This design was run with a modified .lib file in place of the original IHP SG13G2 PDK's. Gate delays, capacitances and power were changed (see the excerpt below), so these are not the results of the original IHP SG13G2. The PDK's .lef, .gds and wire RC files are unchanged.

[src/rtl/bus_arbit_rr.sv]
// bus_arbit_rr -- N-master shared-bus arbiter with registered one-hot grant.
//
// Selects one bus owner per cycle. Arbitration is fixed priority (lowest index
// wins) or round-robin (search starts after the current owner). When nobody
// requests, the bus parks on PARK_ID. The grant is therefore never empty.
// A burst hold limit stops one master from keeping the bus forever while
// others wait.
//
// Optional feature: define ARB_LOCK_EN to add the lock port. While lock is high
// and the owner still requests, the owner keeps the bus past the hold limit.
//
// Ports
//   clk        rising-edge clock
//   reset      asynchronous, active-high reset
//   req        request vector, bit i = master i
//   lock       burst lock from the current owner (ARB_LOCK_EN only)
//   grant      registered one-hot grant
//   grant_id   binary index of the granted master (bus mux select)
//   grant_chg  high for one cycle when the grant changed on the last edge
module bus_arbit_rr #(
    parameter int NUM_M    = 4,
    parameter int MODE     = 1,
    parameter int MAX_HOLD = 8,
    parameter int PARK_ID  = 0
) (
    input  logic                     clk,
    input  logic                     reset,
    input  logic [NUM_M-1:0]         req,
`ifdef ARB_LOCK_EN
    input  logic                     lock,
`endif
    output logic [NUM_M-1:0]         grant,
    output logic [$clog2(NUM_M)-1:0] grant_id,
    output logic                     grant_chg
);

    localparam int ID_W = $clog2(NUM_M);
    // hold_cnt only needs to reach MAX_HOLD-1
    localparam int CW   = (MAX_HOLD > 1) ? $clog2(MAX_HOLD) : 1;
    localparam logic [ID_W-1:0] PARK    = ID_W'(PARK_ID);
    localparam logic [CW-1:0]   CNT_MAX = (MAX_HOLD > 0) ? CW'(MAX_HOLD - 1) : '0;

    logic [ID_W-1:0]  r_id;
    logic [NUM_M-1:0] r_grant;
    logic             r_chg;
    logic [CW-1:0]    r_cnt;

    logic [NUM_M-1:0] w_others;
    logic             w_own_req;
    logic             w_limit;
    logic             w_lock_hold;
    logic             w_found;
    logic [ID_W-1:0]  w_idx;
    logic [ID_W-1:0]  w_win;
    logic [ID_W-1:0]  w_next_id;
    logic [CW-1:0]    w_next_cnt;

    assign w_own_req = req[r_id];
    // Competitors for a hand-over; the owner is never a candidate because a
    // hand-over only happens when it dropped req or hit its limit.
    assign w_others  = req & ~(NUM_M'(1) << r_id);
    assign w_limit   = (MAX_HOLD != 0) && (r_cnt == CNT_MAX);

`ifdef ARB_LOCK_EN
    assign w_lock_hold = lock;
`else
    assign w_lock_hold = 1'b0;
`endif

    // Winner among the other requesters
    always_comb begin
        w_win   = r_id;
        w_found = 1'b0;
        w_idx   = '0;
        if (MODE == 0) begin
            // descending scan so the lowest set index is written last
            for (int i = NUM_M - 1; i >= 0; i--) begin
                if (w_others[ID_W'(i)]) w_win = ID_W'(i);
            end
        end else begin
            for (int k = 1; k < NUM_M; k++) begin
                w_idx = ID_W'((int'(r_id) + k) % NUM_M);
                if (!w_found && w_others[w_idx]) begin
                    w_win   = w_idx;
                    w_found = 1'b1;
                end
            end
        end
    end

    // Ownership decision
    always_comb begin
        w_next_id  = r_id;
        w_next_cnt = r_cnt;
        if (req == '0) begin
            w_next_id  = PARK;
            w_next_cnt = '0;
        end else if (w_own_req && w_lock_hold) begin
            // locked burst: keep owner, counter frozen
            w_next_id = r_id;
        end else if (w_own_req && !w_limit) begin
            w_next_cnt = (MAX_HOLD == 0) ? '0 : r_cnt + CW'(1);
        end else if (w_own_req && (w_others == '0)) begin
            // limit reached but nobody else waiting: keep, counter saturated
            w_next_id = r_id;
        end else begin
            w_next_id  = w_win;
            w_next_cnt = '0;
        end
    end

    always_ff @(posedge clk or posedge reset) begin
        if (reset) begin
            r_id    <= PARK;
            r_grant <= NUM_M'(1) << PARK;
            r_chg   <= 1'b0;
            r_cnt   <= '0;
        end else begin
            r_id    <= w_next_id;
            r_grant <= NUM_M'(1) << w_next_id;
            r_chg   <= (w_next_id != r_id);
            r_cnt   <= w_next_cnt;
        end
    end

    assign grant     = r_grant;
    assign grant_id  = r_id;
    assign grant_chg = r_chg;

endmodule

[config.mk]
export PLATFORM = ihp-sg13g2
export DESIGN_NAME = bus_arbit_rr
export DESIGN_NICKNAME = d
export VERILOG_FILES = /design/src/rtl/bus_arbit_rr.sv
export SDC_FILE = /design/constraint.sdc
export NUM_CORES = 1
export LEC_CHECK = 0
export BUFFER_PORTS_ARGS = -buffer_cell sg13g2_buf_4
export CAP_MARGIN = 20
export CORE_AREA = 25 25 88 91
export CTS_BUF_LIST = sg13g2_buf_16
export DETAILED_ROUTE_END_ITERATION = 8
export DIE_AREA = 0 0 113 116
export GPL_TIMING_DRIVEN = 0
export LIB_FILES = /design/modified/sg13g2_stdcell_typ_1p20V_25C.lib
export SYNTH_ARGS = -nofsm -noshare
export SYNTH_HDL_FRONTEND = slang
export SYNTH_SLANG_ARGS = --single-unit
export TNS_END_PERCENT = 50
[constraint.sdc]
create_clock -name clk -period 1.62 [get_ports clk]
set_clock_uncertainty 0.05 [all_clocks]
set_input_delay 0.486 -clock clk [delete_from_list [all_inputs] [get_ports clk]]
set_output_delay 0.486 -clock clk [all_outputs]
set_load 0.1 [all_outputs]
[ihp-sg13g2_excerpts/config.mk]
# Excerpt of ihp-sg13g2/config.mk
# A value set with ?= is a default, which the design's own settings replace.
export DONT_USE_CELLS += \
sg13g2_lgcp_1 \
sg13g2_sighold \
sg13g2_slgcp_1 \
sg13g2_dfrbp_2
export CORE_MARGIN ?= 17.5
export PLACE_DENSITY ?= 0.65
export MIN_ROUTING_LAYER    ?= Metal2
export MAX_ROUTING_LAYER    ?= Metal5
[ihp-sg13g2_excerpts/tech.lef]
# Excerpt of ihp-sg13g2/lef/sg13g2_tech.lef
LAYER Metal2
  TYPE ROUTING ;
  DIRECTION VERTICAL ;
  PITCH 0.48 ;
  WIDTH 0.20 ;
END Metal2
LAYER Metal3
  TYPE ROUTING ;
  DIRECTION HORIZONTAL ;
  PITCH 0.42 ;
  WIDTH 0.20 ;
END Metal3
LAYER Metal4
  TYPE ROUTING ;
  DIRECTION VERTICAL ;
  PITCH 0.48 ;
  WIDTH 0.20 ;
END Metal4
LAYER Metal5
  TYPE ROUTING ;
  DIRECTION HORIZONTAL ;
  PITCH 0.42 ;
  WIDTH 0.20 ;
END Metal5
# Excerpt of ihp-sg13g2/lef/sg13g2_stdcell.lef
SITE CoreSite
  CLASS CORE ;
  SIZE 0.48 BY 3.78 ;
END CoreSite
[ihp-sg13g2_excerpts/setRC.tcl]
# Excerpt of ihp-sg13g2/setRC.tcl
# Resistance in kohm and capacitance in pF, per um of wire. Final timing uses extracted values instead.
set_layer_rc -layer Metal2 -resistance 2.53519E-03 -capacitance 1.69121E-04
set_layer_rc -layer Metal3 -resistance 1.54329E-03 -capacitance 1.82832E-04
set_layer_rc -layer Metal4 -resistance 6.31424E-04 -capacitance 1.66454E-04
set_layer_rc -layer Metal5 -resistance 6.84051E-04 -capacitance 8.57431E-05
set_wire_rc -signal -resistance 2.07259E-03 -capacitance 1.73072E-04
set_wire_rc -clock -resistance 2.48603E-03 -capacitance 1.44812E-04
[ihp-sg13g2_excerpts/modified/cells.lib]
/* modified .lib (not the original values) */
/* Excerpt of the modified library that the flow read. It holds, for a selection of cell families,
   the type with the most total area after synthesis of run 1. It also covers part of the worst
   setup path after layout of run 1. Some of that path's arcs have their delay table, with only the
   index points near the path's slews and loads. Where several tables fit an arc's edges, the
   slowest sets its delay; tables that set no delay on this path are left out. The other tables are
   samples, cut to their first index points. Other cells, attributes and tables are omitted. */
/* /design/modified/sg13g2_stdcell_typ_1p20V_25C.lib (modified) */
library (sg13g2_stdcell_typ_1p20V_25C) {
  delay_model : table_lookup;
  capacitive_load_unit (1,pf);
  leakage_power_unit : "1pW";
  time_unit : "1ns";
  voltage_unit : "1V";
  nom_voltage : 1.2;
  power_lut_template (POWER_7x7ds1) {
    variable_1 : input_transition_time;
    variable_2 : total_output_net_capacitance;
  }
  lu_table_template (TIMING_DELAY_7x7ds1) {
    variable_1 : input_net_transition;
    variable_2 : total_output_net_capacitance;
  }
  power_lut_template (passive_POWER_7x1ds1) {
    variable_1 : input_transition_time;
  }
  cell (sg13g2_a21o_1) {
    area : 12.7008;
    cell_leakage_power : 75.9821;
    pin (X) {
      direction : "output";
      function : "((A1*A2)+B1)";
      timing () {
        related_pin : "B1";
        timing_sense : positive_unate;
        timing_type : combinational;
        when : "(A1 * !A2)";
        cell_fall (TIMING_DELAY_7x7ds1) {
          index_1 ("0.0186, 0.0966");
          index_2 ("0.001, 0.0234");
          values ( \
            "0.073915, 0.126897", \
            "0.100491, 0.153779" \
          );
        }
      }
      internal_power () {
        related_pin : "B1";
        rise_power (POWER_7x7ds1) {
          index_1 ("0.0186, 0.0966, 0.174");
          index_2 ("0.001, 0.0234, 0.039");
          values ( \
            "0.0102558, 0.0109387, 0.010941", \
            "0.00967157, 0.0102511, 0.0104712", \
            "0.00968319, 0.0100691, 0.0100946" \
          );
        }
      }
    }
    pin (A1) {
      direction : "input";
      capacitance : 0.00184795;
      rise_capacitance : 0.00184279;
      fall_capacitance : 0.00185313;
    }
    pin (A2) {
      direction : "input";
      capacitance : 0.00190899;
      rise_capacitance : 0.00193895;
      fall_capacitance : 0.00187903;
    }
    pin (B1) {
      direction : "input";
      capacitance : 0.00178951;
      rise_capacitance : 0.00183325;
      fall_capacitance : 0.00174577;
    }
  }
  cell (sg13g2_and2_1) {
    area : 9.072;
    cell_leakage_power : 107.336;
    pin (X) {
      direction : "output";
      function : "(A*B)";
      timing () {
        related_pin : "A";
        timing_sense : positive_unate;
        timing_type : combinational;
        cell_rise (TIMING_DELAY_7x7ds1) {
          index_1 ("0.0186, 0.0966, 0.174");
          index_2 ("0.001, 0.0234");
          values ( \
            "0.0716013, 0.145889", \
            "0.106366, 0.181705", \
            "0.12918, 0.205411" \
          );
        }
      }
    }
    pin (A) {
      direction : "input";
      capacitance : 0.00180522;
      rise_capacitance : 0.0018065;
      fall_capacitance : 0.00180393;
    }
    pin (B) {
      direction : "input";
      capacitance : 0.00180065;
      rise_capacitance : 0.00183854;
      fall_capacitance : 0.00176275;
    }
  }
  cell (sg13g2_buf_1) {
    area : 7.2576;
    pin (X) {
      direction : "output";
      function : "A";
      timing () {
        related_pin : "A";
        timing_sense : positive_unate;
        timing_type : combinational;
        cell_fall (TIMING_DELAY_7x7ds1) {
          index_1 ("0.0966, 0.174");
          index_2 ("0.001, 0.0234, 0.039");
          values ( \
            "0.129077, 0.214625, 0.267398", \
            "0.159186, 0.246831, 0.299768" \
          );
        }
      }
    }
    pin (A) {
      direction : "input";
      capacitance : 0.00217285;
      rise_capacitance : 0.00220102;
      fall_capacitance : 0.00214469;
    }
  }
  cell (sg13g2_buf_4) {
    area : 14.5152;
    pin (X) {
      direction : "output";
      function : "A";
      timing () {
        related_pin : "A";
        timing_sense : positive_unate;
        timing_type : combinational;
        cell_fall (TIMING_DELAY_7x7ds1) {
          index_1 ("0.0186, 0.0966");
          index_2 ("0.001, 0.0936");
          values ( \
            "0.0942913, 0.191235", \
            "0.150766, 0.249233" \
          );
        }
      }
    }
    pin (A) {
      direction : "input";
      capacitance : 0.00355406;
      rise_capacitance : 0.00370483;
      fall_capacitance : 0.00340331;
    }
  }
  cell (sg13g2_buf_8) {
    area : 23.5872;
    cell_leakage_power : 554.152;
    pin (X) {
      direction : "output";
      function : "A";
      timing () {
        related_pin : "A";
        timing_sense : positive_unate;
        timing_type : combinational;
        cell_fall (TIMING_DELAY_7x7ds1) {
          index_1 ("0.0186, 0.0966");
          index_2 ("0.001, 0.1872");
          values ( \
            "0.0951916, 0.194162", \
            "0.151299, 0.252096" \
          );
        }
      }
      internal_power () {
        related_pin : "A";
        rise_power (POWER_7x7ds1) {
          index_1 ("0.0186, 0.0966, 0.174");
          index_2 ("0.001, 0.1872, 0.312");
          values ( \
            "0.0634783, 0.0707383, 0.0711055", \
            "0.0622279, 0.0672515, 0.0689885", \
            "0.0630093, 0.0662, 0.0665967" \
          );
        }
      }
    }
    pin (A) {
      direction : "input";
      capacitance : 0.00822315;
      rise_capacitance : 0.0083605;
      fall_capacitance : 0.00808581;
    }
  }
  cell (sg13g2_dfrbpq_1) {
    area : 48.9888;
    cell_leakage_power : 290.994;
    pin (Q) {
      direction : "output";
      function : "IQ";
      timing () {
        related_pin : "CLK";
        timing_sense : non_unate;
        timing_type : rising_edge;
        cell_rise (TIMING_DELAY_7x7ds1) {
          index_1 ("0.0186, 0.0966, 0.174");
          index_2 ("0.001, 0.0234");
          values ( \
            "0.17038, 0.241496", \
            "0.211332, 0.283075", \
            "0.239312, 0.310923" \
          );
        }
      }
    }
    pin (CLK) {
      direction : "input";
      capacitance : 0.00213265;
      rise_capacitance : 0.0022864;
      fall_capacitance : 0.00195328;
      internal_power () {
        rise_power (passive_POWER_7x1ds1) {
          index_1 ("0.0186, 0.0966");
          values ( \
            "0.0135876, 0.0131124" \
          );
        }
      }
    }
    pin (D) {
      direction : "input";
      capacitance : 0.00109311;
      rise_capacitance : 0.00108534;
      fall_capacitance : 0.00110088;
    }
    pin (RESET_B) {
      direction : "input";
      capacitance : 0.00391673;
      rise_capacitance : 0.00392437;
      fall_capacitance : 0.00391035;
    }
    ff (IQ,IQN) {
      clear : "RESET_B'";
      clocked_on : "CLK";
      next_state : "D";
    }
  }
  cell (sg13g2_inv_1) {
    area : 5.4432;
    cell_leakage_power : 32.7617;
    pin (Y) {
      direction : "output";
      function : "!(A)";
      timing () {
        related_pin : "A";
        timing_sense : negative_unate;
        timing_type : combinational;
        cell_rise (TIMING_DELAY_7x7ds1) {
          index_1 ("0.0186, 0.0966, 0.174");
          index_2 ("0.001, 0.0234, 0.039");
          values ( \
            "0.0162461, 0.0670686, 0.101228", \
            "0.0314684, 0.100629, 0.13615", \
            "0.0390728, 0.127214, 0.166877" \
          );
        }
      }
    }
    pin (A) {
      direction : "input";
      capacitance : 0.00263805;
      rise_capacitance : 0.00268566;
      fall_capacitance : 0.00259045;
    }
  }
  cell (sg13g2_mux2_1) {
    area : 18.144;
    pin (X) {
      direction : "output";
      function : "(!S*A0)+(S*A1)";
      timing () {
        related_pin : "A1";
        timing_sense : positive_unate;
        timing_type : combinational;
        cell_fall (TIMING_DELAY_7x7ds1) {
          index_1 ("0.0186, 0.0966");
          index_2 ("0.001, 0.0234");
          values ( \
            "0.14452, 0.255934", \
            "0.191726, 0.304611" \
          );
        }
      }
    }
    pin (A0) {
      direction : "input";
      capacitance : 0.00214102;
      rise_capacitance : 0.00217372;
      fall_capacitance : 0.00210832;
    }
    pin (A1) {
      direction : "input";
      capacitance : 0.00222115;
      rise_capacitance : 0.00225371;
      fall_capacitance : 0.00218859;
    }
    pin (S) {
      direction : "input";
      capacitance : 0.00388874;
      rise_capacitance : 0.00392437;
      fall_capacitance : 0.0038531;
    }
  }
  cell (sg13g2_mux4_1) {
    area : 38.1024;
    cell_leakage_power : 167.391;
    pin (X) {
      direction : "output";
      function : "(A0*(!S0*!S1))+(A1*(S0*!S1))+(A2*(!S0*S1))+(A3*(S0*S1))";
      timing () {
        related_pin : "A0";
        timing_sense : positive_unate;
        timing_type : combinational;
        cell_fall (TIMING_DELAY_7x7ds1) {
          index_1 ("0.0186, 0.0966");
          index_2 ("0.001, 0.0234, 0.039");
          values ( \
            "0.238559, 0.356402, 0.415531", \
            "0.286077, 0.404495, 0.462983" \
          );
        }
      }
    }
    pin (A0) {
      direction : "input";
      capacitance : 0.00214245;
      rise_capacitance : 0.00217593;
      fall_capacitance : 0.00210897;
    }
    pin (A1) {
      direction : "input";
      capacitance : 0.002125;
      rise_capacitance : 0.00215642;
      fall_capacitance : 0.00209358;
    }
    pin (A2) {
      direction : "input";
      capacitance : 0.00214141;
      rise_capacitance : 0.00217356;
      fall_capacitance : 0.00210926;
    }
    pin (A3) {
      direction : "input";
      capacitance : 0.00218896;
      rise_capacitance : 0.00222021;
      fall_capacitance : 0.00215771;
    }
    pin (S0) {
      direction : "input";
      capacitance : 0.00635156;
      rise_capacitance : 0.00756961;
      fall_capacitance : 0.00513351;
    }
    pin (S1) {
      direction : "input";
      capacitance : 0.0038639;
      rise_capacitance : 0.00390644;
      fall_capacitance : 0.00382136;
    }
  }
  cell (sg13g2_nand2_1) {
    area : 7.2576;
    cell_leakage_power : 34.1232;
    pin (Y) {
      direction : "output";
      function : "!(A*B)";
      timing () {
        related_pin : "A";
        timing_sense : negative_unate;
        timing_type : combinational;
        cell_rise (TIMING_DELAY_7x7ds1) {
          index_1 ("0.0186, 0.0966, 0.174");
          index_2 ("0.001, 0.0234, 0.039");
          values ( \
            "0.0179472, 0.0686196, 0.102776", \
            "0.0345274, 0.102315, 0.13769", \
            "0.0428016, 0.129013, 0.168613" \
          );
        }
      }
    }
    pin (A) {
      direction : "input";
      capacitance : 0.00271277;
      rise_capacitance : 0.00275198;
      fall_capacitance : 0.00267357;
    }
    pin (B) {
      direction : "input";
      capacitance : 0.00279943;
      rise_capacitance : 0.00291027;
      fall_capacitance : 0.00268859;
    }
  }
  cell (sg13g2_nor2b_1) {
    area : 9.072;
    cell_leakage_power : 80.76;
    pin (Y) {
      direction : "output";
      function : "!(A+!B_N)";
      timing () {
        related_pin : "B_N";
        timing_sense : positive_unate;
        timing_type : combinational;
        cell_fall (TIMING_DELAY_7x7ds1) {
          index_1 ("0.0186, 0.0966");
          index_2 ("0.001, 0.0234, 0.039");
          values ( \
            "0.0825002, 0.158087, 0.207081", \
            "0.129253, 0.206493, 0.255597" \
          );
        }
      }
    }
    pin (A) {
      direction : "input";
      capacitance : 0.00283578;
      rise_capacitance : 0.00290746;
      fall_capacitance : 0.00276409;
    }
    pin (B_N) {
      direction : "input";
      capacitance : 0.00219795;
      rise_capacitance : 0.00222725;
      fall_capacitance : 0.00216867;
    }
  }
  cell (sg13g2_o21ai_1) {
    area : 9.072;
    cell_leakage_power : 72.1848;
    pin (Y) {
      direction : "output";
      function : "!((A1+A2)*B1)";
      timing () {
        related_pin : "A1";
        timing_sense : negative_unate;
        timing_type : combinational;
        cell_rise (TIMING_DELAY_7x7ds1) {
          index_1 ("0.0186, 0.0966, 0.174");
          index_2 ("0.001, 0.0234");
          values ( \
            "0.0828835, 0.277297", \
            "0.118232, 0.31748", \
            "0.141216, 0.351869" \
          );
        }
      }
    }
    pin (A1) {
      direction : "input";
      capacitance : 0.00313554;
      rise_capacitance : 0.00322169;
      fall_capacitance : 0.0030494;
    }
    pin (A2) {
      direction : "input";
      capacitance : 0.00310676;
      rise_capacitance : 0.00328061;
      fall_capacitance : 0.0029329;
    }
    pin (B1) {
      direction : "input";
      capacitance : 0.00298496;
      rise_capacitance : 0.00306865;
      fall_capacitance : 0.00290127;
    }
  }
  cell (sg13g2_or2_2) {
    area : 10.8864;
    cell_leakage_power : 72.2912;
    pin (X) {
      direction : "output";
      function : "(A+B)";
      timing () {
        related_pin : "A";
        timing_sense : positive_unate;
        timing_type : combinational;
        cell_rise (TIMING_DELAY_7x7ds1) {
          index_1 ("0.0186, 0.0966, 0.174");
          index_2 ("0.001, 0.0468, 0.078");
          values ( \
            "0.0512646, 0.106404, 0.140018", \
            "0.0832539, 0.138985, 0.172585", \
            "0.105107, 0.162488, 0.196033" \
          );
        }
      }
    }
    pin (A) {
      direction : "input";
      capacitance : 0.00174382;
      rise_capacitance : 0.0017355;
      fall_capacitance : 0.00175215;
    }
    pin (B) {
      direction : "input";
      capacitance : 0.00162138;
      rise_capacitance : 0.00165858;
      fall_capacitance : 0.00158417;
    }
  }
  cell (sg13g2_xnor2_1) {
    area : 14.5152;
    cell_leakage_power : 120.756;
    pin (Y) {
      direction : "output";
      function : "!(A^B)";
      timing () {
        related_pin : "A";
        timing_sense : non_unate;
        timing_type : combinational;
        cell_rise (TIMING_DELAY_7x7ds1) {
          index_1 ("0.0186, 0.0966");
          index_2 ("0.001, 0.0234, 0.039");
          values ( \
            "0.0685391, 0.234883, 0.348197", \
            "0.103242, 0.275415, 0.389188" \
          );
        }
      }
    }
    pin (A) {
      direction : "input";
      capacitance : 0.00494718;
      rise_capacitance : 0.00497638;
      fall_capacitance : 0.00491797;
    }
    pin (B) {
      direction : "input";
      capacitance : 0.00447771;
      rise_capacitance : 0.00449646;
      fall_capacitance : 0.00445897;
    }
  }
}
The following results are with the modified .lib, not the original.
**Yosys cells after proc, flatten, opt, wreduce, memory -nomap -nowiden**

Index checks and enable logic that the tools add are counted.

- Register bits after elaboration: 10
- Bits of input ports: 6

- Add/subtract/negate cells: 4
- Order comparisons: 4
- Equality and inequality tests: 3
- Shift-type cells: 2
- Mux-type cells: 19
- Bitwise gates (word level): 2
- Reductions and logical operators: 9

Operator list:

| kind | number |
|---|---|
| $lt 2x3->1 const B | 4 |
| $mux 2 | 6 |
| $mux 3 | 3 |
| $bmux 1 s2 | 4 |
| $logic_not 4->1 | 2 |
| $shl 1x2->4 const A | 2 |
| $mux 1 | 6 |
| $add 2x2->2 const B | 2 |
| $and 4x4->4 | 1 |
| $logic_and 1x1->1 | 4 |
| $not 4->4 | 1 |
| $add 3x1->3 const B | 1 |
| $eq 3x3->1 const B | 1 |
| $logic_not 1->1 | 3 |
| $ne 3x3->1 const B | 1 |
| $add 2x1->2 const B | 1 |
| $ne 2x2->1 | 1 |

**Longest topological paths before layout**

Gate-level depths: netlist of run 1.

- Word-level depth: 16
- Depth in mapped cells: 7
- Depth with buffers taken out: 5

**Worst setup path before layout of run 1**

No wires, ideal clock.

- Kind: flip-flop to flip-flop
- Start: register r_id[0] (netlist: grant_id[0])
- End: register r_grant[2] (netlist: grant[2])
- Arrival time: 1.567 ns
- Slack: -0.128 ns
- Cell stages (with the launch flop): 6
- Buffers on the path: 1
- Period minus slack after synthesis: 1.748 ns
- Cells stage by stage: dfrbpq_1 mux4_1 and2_1 buf_4 o21ai_1 and4_1

- Longest elaborated chain between the ends: 16
- Elaborated cells between the ends (all ways): 30
- Those cells by class: add/sub (3); shift (2); mux (16); bitwise (2); reduce/logical (7)

RTL lines:

| what | line | text |
|---|---|---|
| from (decl) | 43 | `logic [ID_W-1:0] r_id;` |
| from (signal assigned) | 119 | `r_id <= w_next_id;` |
| parallel branches: the longest is 13 deep, another holds $add 2x1->2 | -- |  |
| $mux 2 * | 101 | `end else if (w_own_req && !w_limit) begin` |
| $mux 2 * | 95 | `if (req == '0) begin` |
| $shl 1x2->4 * | 120 | `r_grant <= NUM_M'(1) << w_next_id;` |
| to (signal assigned) | 115 | `r_grant <= NUM_M'(1) << PARK;` |
| to (signal assigned) | 120 |  |
| to (decl) | 44 | `logic [NUM_M-1:0] r_grant;` |

Every way passes the cells marked *. The select of a mux whose other input is x is not followed.
A chain may end at the register's enable or synchronous reset.

**Final worst setup path of run 1**

- Start: input req[0]
- End: register r_cnt[1]

- Longest elaborated chain between the ends: 5
- Elaborated cells between the ends (all ways): 10
- Those cells by class: eq/ne (1); mux (4); bitwise (1); reduce/logical (4)

RTL lines:

| what | line | text |
|---|---|---|
| from (decl) | 28 | `input logic [NUM_M-1:0] req,` |
| $bmux 1 s2 | 58 | `assign w_own_req = req[r_id];` |
| $mux 1 (implied by the code) | 58 |  |
| $logic_and 1x1->1 | 101 |  |
| $mux 3 | 101 |  |
| $mux 3 | 95 |  |
| to (signal assigned) | 122 | `r_cnt <= w_next_cnt;` |
| to (decl) | 46 | `logic [CW-1:0] r_cnt;` |

Parallel ways exist; a longest one is shown, timed or not. The select of a mux whose other input is x is not followed.

**The excerpt's cells in the synthesized netlist of run 1**

Cells by type:

| cell | number | area (um2) |
|---|---|---|
| dfrbpq_1 | 10 | 489.9 |
| a21o_1 | 8 | 101.6 |
| buf_8 | 3 | 70.8 |
| nor2b_1 | 5 | 45.4 |
| nand2_1 | 6 | 43.5 |
| mux4_1 | 1 | 38.1 |
| mux2_1 | 2 | 36.3 |
| o21ai_1 | 4 | 36.3 |
| inv_1 | 6 | 32.7 |
| and2_1 | 3 | 27.2 |
| or2_2 | 2 | 21.8 |
| buf_4 | 1 | 14.5 |
| xnor2_1 | 1 | 14.5 |
| buf_1 | 1 | 7.3 |
| types not in the excerpt (11) | 28 | 281.1 |
| total | 81 | 1260.9 |

**Worst setup path after layout of run 1, arc by arc**

Extracted parasitics: loads include the wires, and delays are computed at the effective capacitance, not at the whole load.

- Kind: input port to flip-flop
- Arrival at the input port: 0.4860 ns

Arc by arc:

| cell | pins | edge in and out | input wire delay (ns) | slew at the input (ns) | fanout | load (pF) | cell delay (ns) |
|---|---|---|---|---|---|---|---|
| buf_8 | A -> X | fall -> fall | 0.0001 | 0.0003 | 3 | 0.0129 | 0.0883 |
| buf_4 | A -> X | fall -> fall | 0.0001 | 0.0298 | 8 | 0.0316 | 0.1344 |
| mux4_1 | A0 -> X | fall -> fall | 0.0003 | 0.0570 | 3 | 0.0127 | 0.3234 |
| buf_1 | A -> X | fall -> fall | 0.0001 | 0.1003 | 3 | 0.0086 | 0.1596 |
| nor2b_1 | B_N -> Y | fall -> fall | 0.0001 | 0.0566 | 1 | 0.0024 | 0.1102 |
| a21o_1 | B1 -> X | fall -> fall | 0.0000 | 0.0339 | 2 | 0.0063 | 0.0917 |
| mux2_1 | A1 -> X | fall -> fall | 0.0001 | 0.0295 | 1 | 0.0024 | 0.1579 |

- Arrival time: 1.5521 ns
- Required time: 1.6203 ns
- Slack: 0.0682 ns

The following results are with the modified .lib, not the original.
==> metrics.md, run 1 <==
| Metric | Value |
|---|---|
| Outcome | `complete, no violations` |
| Initial antenna violation count | `0` |
| Clk sinks | `10` |
| DR vias/cell | `5.69` |
| Initial cell density of the core | `a little under a third` |
| Total CTS buffers | `3` |
| Seq/Total Area, Yosys | `between 30 and 40%` |
| CP Class | `in -> reg` |
| Seq pwr share | `30.1%` |
| Worst Path Arrival | `roughly 1.6 ns` |
| Non-filler cells, final | `103` |
| Die span in y | `116 microns` |
| First-pass GRT wire length | `3790 microns` |
| Die Area | `13100 sq um` |
| Bufs on Longest Clock Path | `2` |
| Crit path launch type | `input port` |
| Relative slew slack | `a little under nine tenths` |
| Syn Area/Cell | `between 15 and 20 sq um` |
| Leakage | `67.5 nW` |
| Post-route ant nets | `0` |
| Final design area excluding fillers | `1650 sq um` |
| Cells after Synth | `81` |
| Multi-input gate area | `between 600 and 700 sq um` |
| Setup total negative slack | `0 ns` |
| Util after Layout | `41.1%` |
| H-Tree Depth | `1` |
| Area leader, netlist | `dfrbpq_1` |
| Final nets | `110` |
| Routed len/inst | `22.0 microns` |
| Final Routed Wirelength | `2270 microns` |
| Synth cell types | `25` |
| Area grow syn2layout | `30.8%` |
| Post-Place Cell Area | `1450 sq um` |
| Worst Max-Slew Pin Slew | `~0.37 ns` |
| Placer Congestion | `0.468` |
| Critical path endpoint category | `flop` |
| Vias in the first global route | `between 500 and 600` |
| Die X | `around 110 microns` |
| Total gr overflow | `0` |
| Tot Pwr | `2.12 mW` |
| Yosys warning count | `1` |
| Syn_nets | `just under 90` |
| Largest stage delay, worst path | `roughly 0.32 ns` |
| Peak supply drop | `5.45 mV` |
| Hold Path Class | `reg -> reg` |
| Top delay family on crit path | `multiplexers` |
| Site Rows | `17` |
| CP cell instances | `buf_8, buf_4, mux4_1, buf_1, nor2b_1, a21o_1, mux2_1` |
| CTS Hold Bufs | `0` |
| DR DRC count | `0` |
| Detailed-routed wire length on Metal3 | `729 microns` |
| Largest net degree at the start of global routing | `9` |
| Metal2 WL | `1530 microns` |
| Pre-CTS setup slack | `-0.317 ns` |
| Antenna diodes | `0` |
| CTS tree | `built` |
| Sw power | `0.567 mW` |
| Seq. cell area | `492 sq um` |
| Worst-Skew Late Latency | `0.18 ns` |
| Hold_ws | `between 0.3 and 0.4 ns` |
| Ys flop type | `dfrbpq_1` |
| Fillers | `259` |
| Worst-path clk slew | `roughly 0.030 ns` |
| Max Slew Vio Count | `0` |
| CORE AREA | `4010 sq um` |
| Number of port buffers | `10` |
| Part of the cycle the worst path needs | `95.8%` |
| Clk Tree Root Cell | `buf_16` |
| Gate power share | `44.8%` |
| Critical path's slowest cell | `mux4_1` |
| CP Max Fanout | `8` |
| DR vias | `586` |
| Yosys reg bits | `10` |
| IO Count | `13` |
| Tot GR Track Use | `2.54%` |
| MaxCap Viol Count | `0` |
| Final setup violation count | `0` |
| Sw Share | `a little over a quarter` |
| WP data required | `approximately 1.6 ns` |
| Pwr Density | `~1300 nW/um^2` |
| Layout cell share with drive strength beyond 1 | `24.3%` |
| Share of the synthesized area in the top cell type | `38.9%` |
| Most common cell in the netlist | `dfrbpq_1` |
| Placed insts | `97` |
| 1st-iter DRT viols | `74` |
| Endpoints failing hold | `0` |
| Final WS setup | `around 0.068 ns` |
| Fin crit period | `1.55 ns` |
| Top cells by area, synth | `dfrbpq_1 39%, a21o_1 8.1%, a21oi_1 5.8%` |
| Tapcells | `0` |
| Max Clk Rate | `644 MHz` |
| Max-fanout violation count | `0` |
| Detailed Place HPWL | `1790 microns` |
| Internal | `1.55 mW` |
| Commonest cells post-synth | `10 x dfrbpq_1, 8 x a21o_1, 8 x a21oi_1, 6 x inv_1, 6 x nand2_1` |
| Post-Syn Area | `1260 sq um` |
| Metal4 wire len | `approximately 9 microns` |
| RSZ-0062 raised after global routing | `no` |
| Worst Path Buf+Inv | `3` |
| Clock power share | `25.1%` |
| Drt pass-1 iters | `4` |
worst reg2reg max path, delay by kind of cell, from the launching register on:
kind / cells / stage delay [ns]
and+or+nand+nor: 2 / 0.32
buffers and inverters: 2 / 0.42
AOI/OAI and AO/OA: 2 / 0.32
DFF: 1 / 0.22
final timing paths:
path                            slack, ns         from  cells after the start     endpoint
worst max-delay path                 0.07       req[0]                      7     r_cnt[1]
worst min-delay path                 0.32     r_cnt[0]                      2     r_cnt[0]
worst max register to register       0.16  grant_id[1]                      6     grant[2]
worst min register to register       0.32     r_cnt[0]                      2     r_cnt[0]
max in group asynchronous            0.65        reset                      3  grant_id[1]
min in group asynchronous            0.50        reset                      2     r_cnt[2]
registers in the layout (all words and copies together) (netlist names):
| signal | cells |
|---|---|
| grant | 4 |
| grant_chg | 1 |
| grant_id | 2 |
| r_cnt | 3 |
kinds of logic after synthesis:
family                    Yosys count  share of synthesized area [%]
AOI/OAI and AO/OA                  24                           20.4
xor gates and xnor gates            1                           1.15
buffers and inverters              11                           9.93
DFF                                10                           38.9
muxes                               3                           5.90
and+or+nand+nor                    32                           23.7
metal layers:
metal / vias to the layer above / GRT usage, % / share of wire, %
Metal5: - / 0 / 0
Metal4: 0 / 0 / 0.40
Metal3: 4 / 2.97 / 32
Metal2: 247 / 7.67 / 67
Metal1: 335 / - / -
cells in the final DEF, fill, tap and decap left out, types with 2 or more instances in the layout:
master / instances
and2_1: 3
mux2_1: 2
nor3_1: 2
inv_1: 7
a21oi_1: 8
buf_1: 5
nand2b_1: 4
nand2_1: 6
a21o_1: 8
a22oi_1: 3
buf_8: 5
o21ai_1: 4
nor2b_1: 5
buf_4: 12
or2_2: 2
buf_16: 3
nand3_1: 3
dfrbpq_1: 9
nor2_1: 3
what timing repair did:
action                                  CTS  global route
hold endpoints to repair                  0             0
setup buffers                             2             0
pin swaps                                 0             5
gates resized for setup                   5             4
gates cloned                              0             0
endpoints found under the setup margin    5             5
power by group through the flow:
| stage | logic [mW] | registers, mW | clock network [mW] |
|---|---|---|---|
| finish | 0.948 | 0.636 | 0.532 |
| global route | 1.01 | 0.646 | 0.549 |
| CTS | 0.941 | 0.639 | 0.536 |
| detailed placement | 0.920 | 0.642 | 0 |
| global placement | 0.898 | 0.640 | 0 |
| floorplan | 0.473 | 0.846 | 0 |
cell type report:
class / count / share of cell area [%]
Sequential cell: 10 / 29.8
Multi-Input combinational cell: 60 / 39.2
Inverter: 6 / 1.98
Clock inverter: 1 / 0.330
Buffer: 5 / 5.61
Clock buffer: 3 / 8.25
Timing Repair Buffer: 18 / 14.9
(Power assumes the default switching activity.)
==> inputs of run 2 (changes only) <==
--- a/config.mk
+++ b/config.mk
@@ -15,2 +15,3 @@
 export LIB_FILES = /design/modified/sg13g2_stdcell_typ_1p20V_25C.lib
+export SETUP_SLACK_MARGIN = 0.2
 export SYNTH_ARGS = -nofsm -noshare
--- a/constraint.sdc
+++ b/constraint.sdc
@@ -4,2 +4,2 @@
 set_output_delay 0.486 -clock clk [all_outputs]
-set_load 0.1 [all_outputs]
+set_load 0.005 [all_outputs]
The following results are with the modified .lib, not the original.
==> run 2 against run 1 <==
  * Die area is the same
  * Clock power is 2% lower
  * Sequential power is essentially flat
  * Sequential cell count did not move
  * First-iteration DRC count fell by 51%
  * Sequential share of layout area shrank 1.3 points
  * Cell count up 4.9%
  * Register-to-register slack hardly changed
  * Non-clock buffer count rose by 6
==> metrics.md, run 2 (same netlist as run 1, synthesis figures left out) <==
| Metric | Value |
|---|---|
| Final nets | `116 (+5.5%)` |
| Antenna diodes | `0 (unchanged)` |
| Most common cell after layout, fill and taps aside | `buf_1` |
| DR vias | `637 (+8.7%)` |
| Tot GR Track Use | `2.50% (-0.031 points)` |
| Number of flip-flops in the largest register | `4 (unchanged)` |
| Number of port buffers | `10 (unchanged)` |
| H-Tree Depth | `1 (unchanged)` |
| Die X | `113 microns (unchanged)` |
| Hold Path Class | `reg -> reg` |
| Most frequent CP cell | `buf_16` |
| Top delay family on crit path | `buffers and inverters` |
| Drt pass-1 iters | `4 (unchanged)` |
| Pwr Density | `1100 nW/um^2 (-14%)` |
| Relative slew slack | `88.1% (+2.8 points)` |
| Tapcells | `0 (unchanged)` |
| Worst Max-Slew Pin Slew | `0.297 ns (-0.0701 ns)` |
| Outcome | `complete, no violations` |
| Most frequent cells in the layout | `12 x buf_1, 10 x dfrbpq_1, 10 x buf_4` |
| Fillers | `237 (-8.5%)` |
| DR DRC count | `0 (unchanged)` |
| Fin crit period | `1.57 ns (+0.0167 ns)` |
| Detailed Place HPWL | `1810 microns (+0.88%)` |
| Detailed-routed wire length on Metal3 | `795 microns (+9.1%)` |
| WP data required | `1.62 ns (about the same)` |
| MaxCap Viol Count | `0 (unchanged)` |
| CP Class | `in -> reg` |
| Reg2reg setup slack | `0.15 ns (about the same)` |
| Bufs on Longest Clock Path | `2 (unchanged)` |
| First-pass GRT wire length | `3830 microns (+0.95%)` |
| CORE AREA | `4010 sq um (unchanged)` |
| Metal2 WL | `1450 microns (-5.5%)` |
| Max Clk Rate | `638 MHz (-1.1%)` |
| Initial cell density of the core | `31.4% (unchanged)` |
| Post-route ant nets | `0 (unchanged)` |
| Worst-Skew Late Latency | `0.18 ns (about the same)` |
| DR vias/cell | `5.90 (+3.7%)` |
| Vias in the first global route | `633 (+6.0%)` |
| Multi-input gate area | `650 sq um (+0.56%)` |
| Routed len/inst | `21.1 microns (-4.0%)` |
| Leakage | `68.4 nW (+1.3%)` |
| Area grow syn2layout | `36.4%` |
| Worst r2r dst | `grant[2]` |
| CP cell instances | `buf_16, buf_16, buf_2, nor4_2, buf_1, nor2b_2, nand2_1, nand3_1` |
| RSZ-0062 raised after global routing | `yes` |
| Initial antenna violation count | `0 (unchanged)` |
| CTS Hold Bufs | `0 (unchanged)` |
| IO Count | `13 (unchanged)` |
| Part of the cycle the worst path needs | `96.8% (+1.0 points)` |
| Worst reg2reg path startpoint | `grant_id[0]` |
| Die Area | `13100 sq um (unchanged)` |
| Seq. cell area | `490 sq um (-0.37%)` |
| Hold Path Cell Cnt | `2 (unchanged)` |
| Critical path's slowest cell | `nor4_2` |
| Setup total negative slack | `0 ns (unchanged)` |
| Max Slew Vio Count | `0 (unchanged)` |
| Site Rows | `17 (unchanged)` |
| CTS tree | `built` |
| HP Start | `r_cnt[0]` |
| Worst Path Buf+Inv | `4 (+1)` |
| Final setup violation count | `0 (unchanged)` |
| Worst Path Arrival | `1.57 ns (+0.02 ns)` |
| Endpoints failing hold | `0 (unchanged)` |
| Critical path endpoint category | `flop` |
| Metal4 wire len | `42 microns (+370%)` |
| Largest net degree at the start of global routing | `9 (unchanged)` |
| Clk Tree Root Cell | `buf_16` |
| Worst Hold End | `r_cnt[0]` |
| Total CTS buffers | `3 (unchanged)` |
| Final Routed Wirelength | `2280 microns (+0.66%)` |
| 1st-iter DRT viols | `36 (-51%)` |
| Reg2Reg Depth | `6 (unchanged)` |
| Worst-path clk slew | `0.03 ns (about the same)` |
| Hold_ws | `0.332 ns (+0.00734 ns)` |
| Max-fanout violation count | `0 (unchanged)` |
| Total gr overflow | `0 (unchanged)` |
| Layout cell share with drive strength beyond 1 | `22.2% (-2.0 points)` |
| Clk sinks | `10 (unchanged)` |
| Largest stage delay, worst path | `0.32 ns (about the same)` |
| CP Max Fanout | `5 (-3)` |
| Die span in y | `116 microns (unchanged)` |
| Placer Congestion | `0.468 (about the same)` |
| Peak supply drop | `5.80 mV (+6.4%)` |
| Crit path launch type | `input port` |
[run 2: how the worst max path moves through the flow]
| stage | from | to | slack [ns] | cells past startpoint |
|---|---|---|---|---|
| finish | req[3] | grant[0] | 0.05 | 8 |
| global route | req[3] | grant[0] | -0.001 | 8 |
| CTS | req[3] | grant[2] | 0.08 | 7 |
| detailed placement | req[3] | grant[2] | -0.29 | 7 |
| global placement | req[1] | grant[2] | -0.04 | 6 |
| floorplan | req[3] | grant[2] | 0.07 | 6 |
[run 2: final cells by class]
class                           instances  share of cell area, %
Timing Repair Buffer                   24                   16.8
Clock buffer                            3                   7.91
Sequential cell                        10                   28.5
Inverter                                6                   1.90
Multi-Input combinational cell         60                   37.8
Buffer                                  5                   7.17
[run 2: per-stage QoR]
stage / setup slack (ns) / util, % / std cells / area (sq um) / total power, mW
finish: 0.0515 / 42.9 / 108 / 1720 / 1.90
floorplan: 0.0686 / - / 81 / 1260 / 1.07
CTS: 0.0760 / 42.6 / 107 / 1710 / 1.90
global placement: -0.0361 / 35.1 / 91 / 1410 / 1.28
detailed placement: -0.289 / 36.2 / 97 / 1450 / 1.30
global route: -0.00136 / 42.9 / 108 / 1720 / 1.98
[run 2: worst min-delay path: cells and delay by family, from the launching register on]
kind	cells	cell delay, ns
DFF	1	0.22
AOI/OAI and AO/OA	1	0.07
and+or+nand+nor	1	0.06
[run 2: metal layers]
metal,vias up,GRT usage [%],share of wire [%]
Metal2,278,7.42,63
Metal1,345,-,-
Metal3,14,3.05,35
Metal4,0,0,1.8
Metal5,-,0,0
[run 2: power breakdown]
| group | switching (mW) | internal (mW) | total, mW |
|---|---|---|---|
| Sequential | 0.0377 | 0.596 | 0.634 |
| Combinational | 0.227 | 0.513 | 0.740 |
| Clock | 0.0625 | 0.461 | 0.524 |
| Total | 0.327 | 1.57 | 1.90 |
[run 2: what timing repair did]
action	in CTS	in global routing
setup buffers	7	1
pin swaps	4	4
gates resized for setup	7	1
endpoints found under the setup margin	8	10
==> inputs of run 3 (changes only) <==
Settings changed: CORE_AREA 25 25 88 91 to 18 18 81 84, DIE_AREA 0 0 113 116 to 0 0 99 102, SETUP_SLACK_MARGIN 0.2 to 0.15.
The following results are with the modified .lib, not the original.
==> run 3 against run 2 <==
  * Die area fell by 23%
  * Sequential cell count did not move
  * Critical path type unchanged
  * Routed wire length rose by 1.6%
  * Cell count fell by 2.8%
  * Worst setup slack improved by 0.027 ns
  * First-iteration DRC count rose by 19%
  * Largest cell class unchanged
  * Critical endpoint is now r_cnt[1]
  * Combinational power fell by 0.8%
  * Global-route usage rose by 0.73 points
  * Total power barely moved
  * Register-to-register slack improved by 0.09 ns
==> metrics.md, run 3 (same netlist as run 1, synthesis figures left out) <==
| Metric | Value |
|---|---|
| Global Route Metal2 Usage | `9.87% (+2.5 points)` |
| Total gr overflow | `0 (unchanged)` |
| Crit path launch type | `input port` |
| Tapcells | `0 (unchanged)` |
| Worst Hold End | `r_cnt[0]` |
| Peak supply drop | `6.93 mV (+20%)` |
| Max Slew Vio Count | `0 (unchanged)` |
| Final setup violation count | `0 (unchanged)` |
| Largest net degree at the start of global routing | `9 (unchanged)` |
| CTS Hold Bufs | `0 (unchanged)` |
| Multi-input gate area | `653 sq um (+0.56%)` |
| DR vias/cell | `6.03 (+2.2%)` |
| Fin crit period | `1.54 ns (-0.0271 ns)` |
| Pwr Density | `1070 nW/um^2 (-2.5%)` |
| Max Clk Rate | `649 MHz (+1.8%)` |
| Tot GR Track Use | `3.23% (+0.73 points)` |
| Initial antenna violation count | `0 (unchanged)` |
| Worst-Skew Late Latency | `0.18 ns (about the same)` |
| Most common cell after layout, fill and taps aside | `buf_4` |
| Hold Path Class | `reg -> reg` |
| Part of the cycle the worst path needs | `95.1% (-1.7 points)` |
| Drt pass-1 iters | `4 (unchanged)` |
| Vias in the first global route | `570 (-10%)` |
| DR vias | `633 (-0.63%)` |
| Endpoints failing hold | `0 (unchanged)` |
| Layout cell share with drive strength beyond 1 | `27.6% (+5.4 points)` |
| HP Start | `r_cnt[0]` |
| Gr busiest metal | `Metal2` |
| Most frequent CP cell | `buf_16` |
| Clk sinks | `10 (unchanged)` |
| Die span in y | `102 microns (-12%)` |
| Die Area | `10100 sq um (-23%)` |
| Reg2Reg Depth | `6 (unchanged)` |
| H-Tree Depth | `1 (unchanged)` |
| Max-fanout violation count | `0 (unchanged)` |
| Hold Path Cell Cnt | `2 (unchanged)` |
| Largest stage delay, worst path | `0.33 ns (about the same)` |
| CP cell instances | `buf_16, buf_16, mux4_1, buf_1, nor2b_1, a21o_1, mux2_1` |
| Placed insts | `97 (unchanged)` |
| Worst Path Arrival | `1.54 ns (-0.03 ns)` |
| IO Count | `13 (unchanged)` |
| Final nets | `113 (-2.6%)` |
| Relative slew slack | `85.5% (-2.6 points)` |
| Reg2reg setup slack | `0.24 ns (+0.09 ns)` |
| Total CTS buffers | `3 (unchanged)` |
| Bufs on Longest Clock Path | `2 (unchanged)` |
| Number of flip-flops in the largest register | `4 (unchanged)` |
| Seq. cell area | `492 sq um (+0.37%)` |
| Leakage | `68.5 nW (+0.19%)` |
| Site Rows | `17 (unchanged)` |
| Number of port buffers | `10 (unchanged)` |
| Worst reg2reg path startpoint | `grant_id[0]` |
| Worst r2r dst | `grant[2]` |
| RSZ-0062 raised after global routing | `yes` |
| Initial cell density of the core | `31.4% (unchanged)` |
| Setup total negative slack | `0 ns (unchanged)` |
| Detailed Place HPWL | `1760 microns (-2.7%)` |
| GR Layer Usage Metal3 | `3.72% (+0.66 points)` |
| CORE AREA | `4010 sq um (unchanged)` |
| Critical path endpoint category | `flop` |
| DR DRC count | `0 (unchanged)` |
| Metal4 usage | `0% (unchanged)` |
| Placer Congestion | `0.436 (-6.9%)` |
| Post-route ant nets | `0 (unchanged)` |
| Worst-path clk slew | `0.03 ns (about the same)` |
| Die X | `99 microns (-12%)` |
| Most frequent cells in the layout | `11 x buf_4, 9 x dfrbpq_1, 8 x a21oi_1, 8 x a21o_1` |
| WP data required | `1.62 ns (about the same)` |
| CP Max Fanout | `5 (unchanged)` |
| Routed len/inst | `22.1 microns (+4.5%)` |
| Worst Max-Slew Pin Slew | `0.364 ns (+0.0662 ns)` |
| Util after Layout | `44.0% (+1.1 points)` |
| MaxCap Viol Count | `0 (unchanged)` |
| Area grow syn2layout | `40.0%` |
| Outcome | `complete, no violations` |
| Fillers | `237 (unchanged)` |
| Clk Tree Root Cell | `buf_16` |
| 1st-iter DRT viols | `43 (+19%)` |
| Antenna diodes | `0 (unchanged)` |
| Non-filler cells, final | `105 (-2.8%)` |
| Final Routed Wirelength | `2320 microns (+1.6%)` |
| First-pass GRT wire length | `3720 microns (-3.0%)` |
| Critical path's slowest cell | `mux4_1` |
| CP Class | `in -> reg` |
| CTS tree | `built` |
-- run 3: cell count changes in the layout (fill, tap and decap cells not counted), sizes merged --
cell	delta
buf	-3
-- run 3: metal layers --
metal	share of wire, %	routed length (microns)
Metal2	65	1510
Metal3	32	744
Metal4	3.0	70
Metal5	0	0
-- run 3: stage by stage --
stage	cell area [sq um]	power, mW	hold WS, ns	worst slack, ns
CTS	1750	1.88	0.349	0.0952
detailed placement	1450	1.30	0.329	-0.308
floorplan	1260	1.07	0.293	0.0686
global route	1770	1.98	0.381	0.00789
global placement	1410	1.28	0.333	-0.0369
finish	1770	1.90	0.343	0.0786
-- run 3: worst max-delay path, delay by kind of cell --
| kind | cells | cell delay, ns |
|---|---|---|
| AO/OA/AOI/OAI | 1 | 0.10 |
| buffers and inverters | 3 | 0.36 |
| multiplexers | 2 | 0.50 |
| AND/OR/NAND/NOR | 1 | 0.11 |
-- run 3: layout make-up --
class	instances	share of cell area [%]
Multi-Input combinational cell	60	37.0
Sequential cell	10	27.9
Timing Repair Buffer	21	19.1
Clock buffer	3	7.71
Buffer	5	6.47
Inverter	6	1.85
-- run 3: how the worst max path moves through the flow --
stage                 from       end  slack [ns]  cells after the start
floorplan           req[3]  grant[2]        0.07                      6
global placement    req[2]  grant[2]       -0.04                      6
detailed placement  req[1]  grant[2]       -0.31                      7
CTS                 req[3]  r_cnt[1]         0.1                      7
global route        req[3]  grant[2]       0.008                      7
finish              req[3]  r_cnt[1]        0.08                      7
-- run 3: where the power goes --
part	internal, mW	total [mW]	switching, mW
Sequential	0.599	0.639	0.0399
Combinational	0.512	0.734	0.222
Clock	0.461	0.525	0.0640
Total	1.57	1.90	0.326
-- run 3: repair_timing --
item,in CTS,in global routing
endpoints found under the setup margin,8,8
setup buffers,5,0
endpoints found under the hold margin,0,0
resized for setup,14,6
pin swaps,4,2
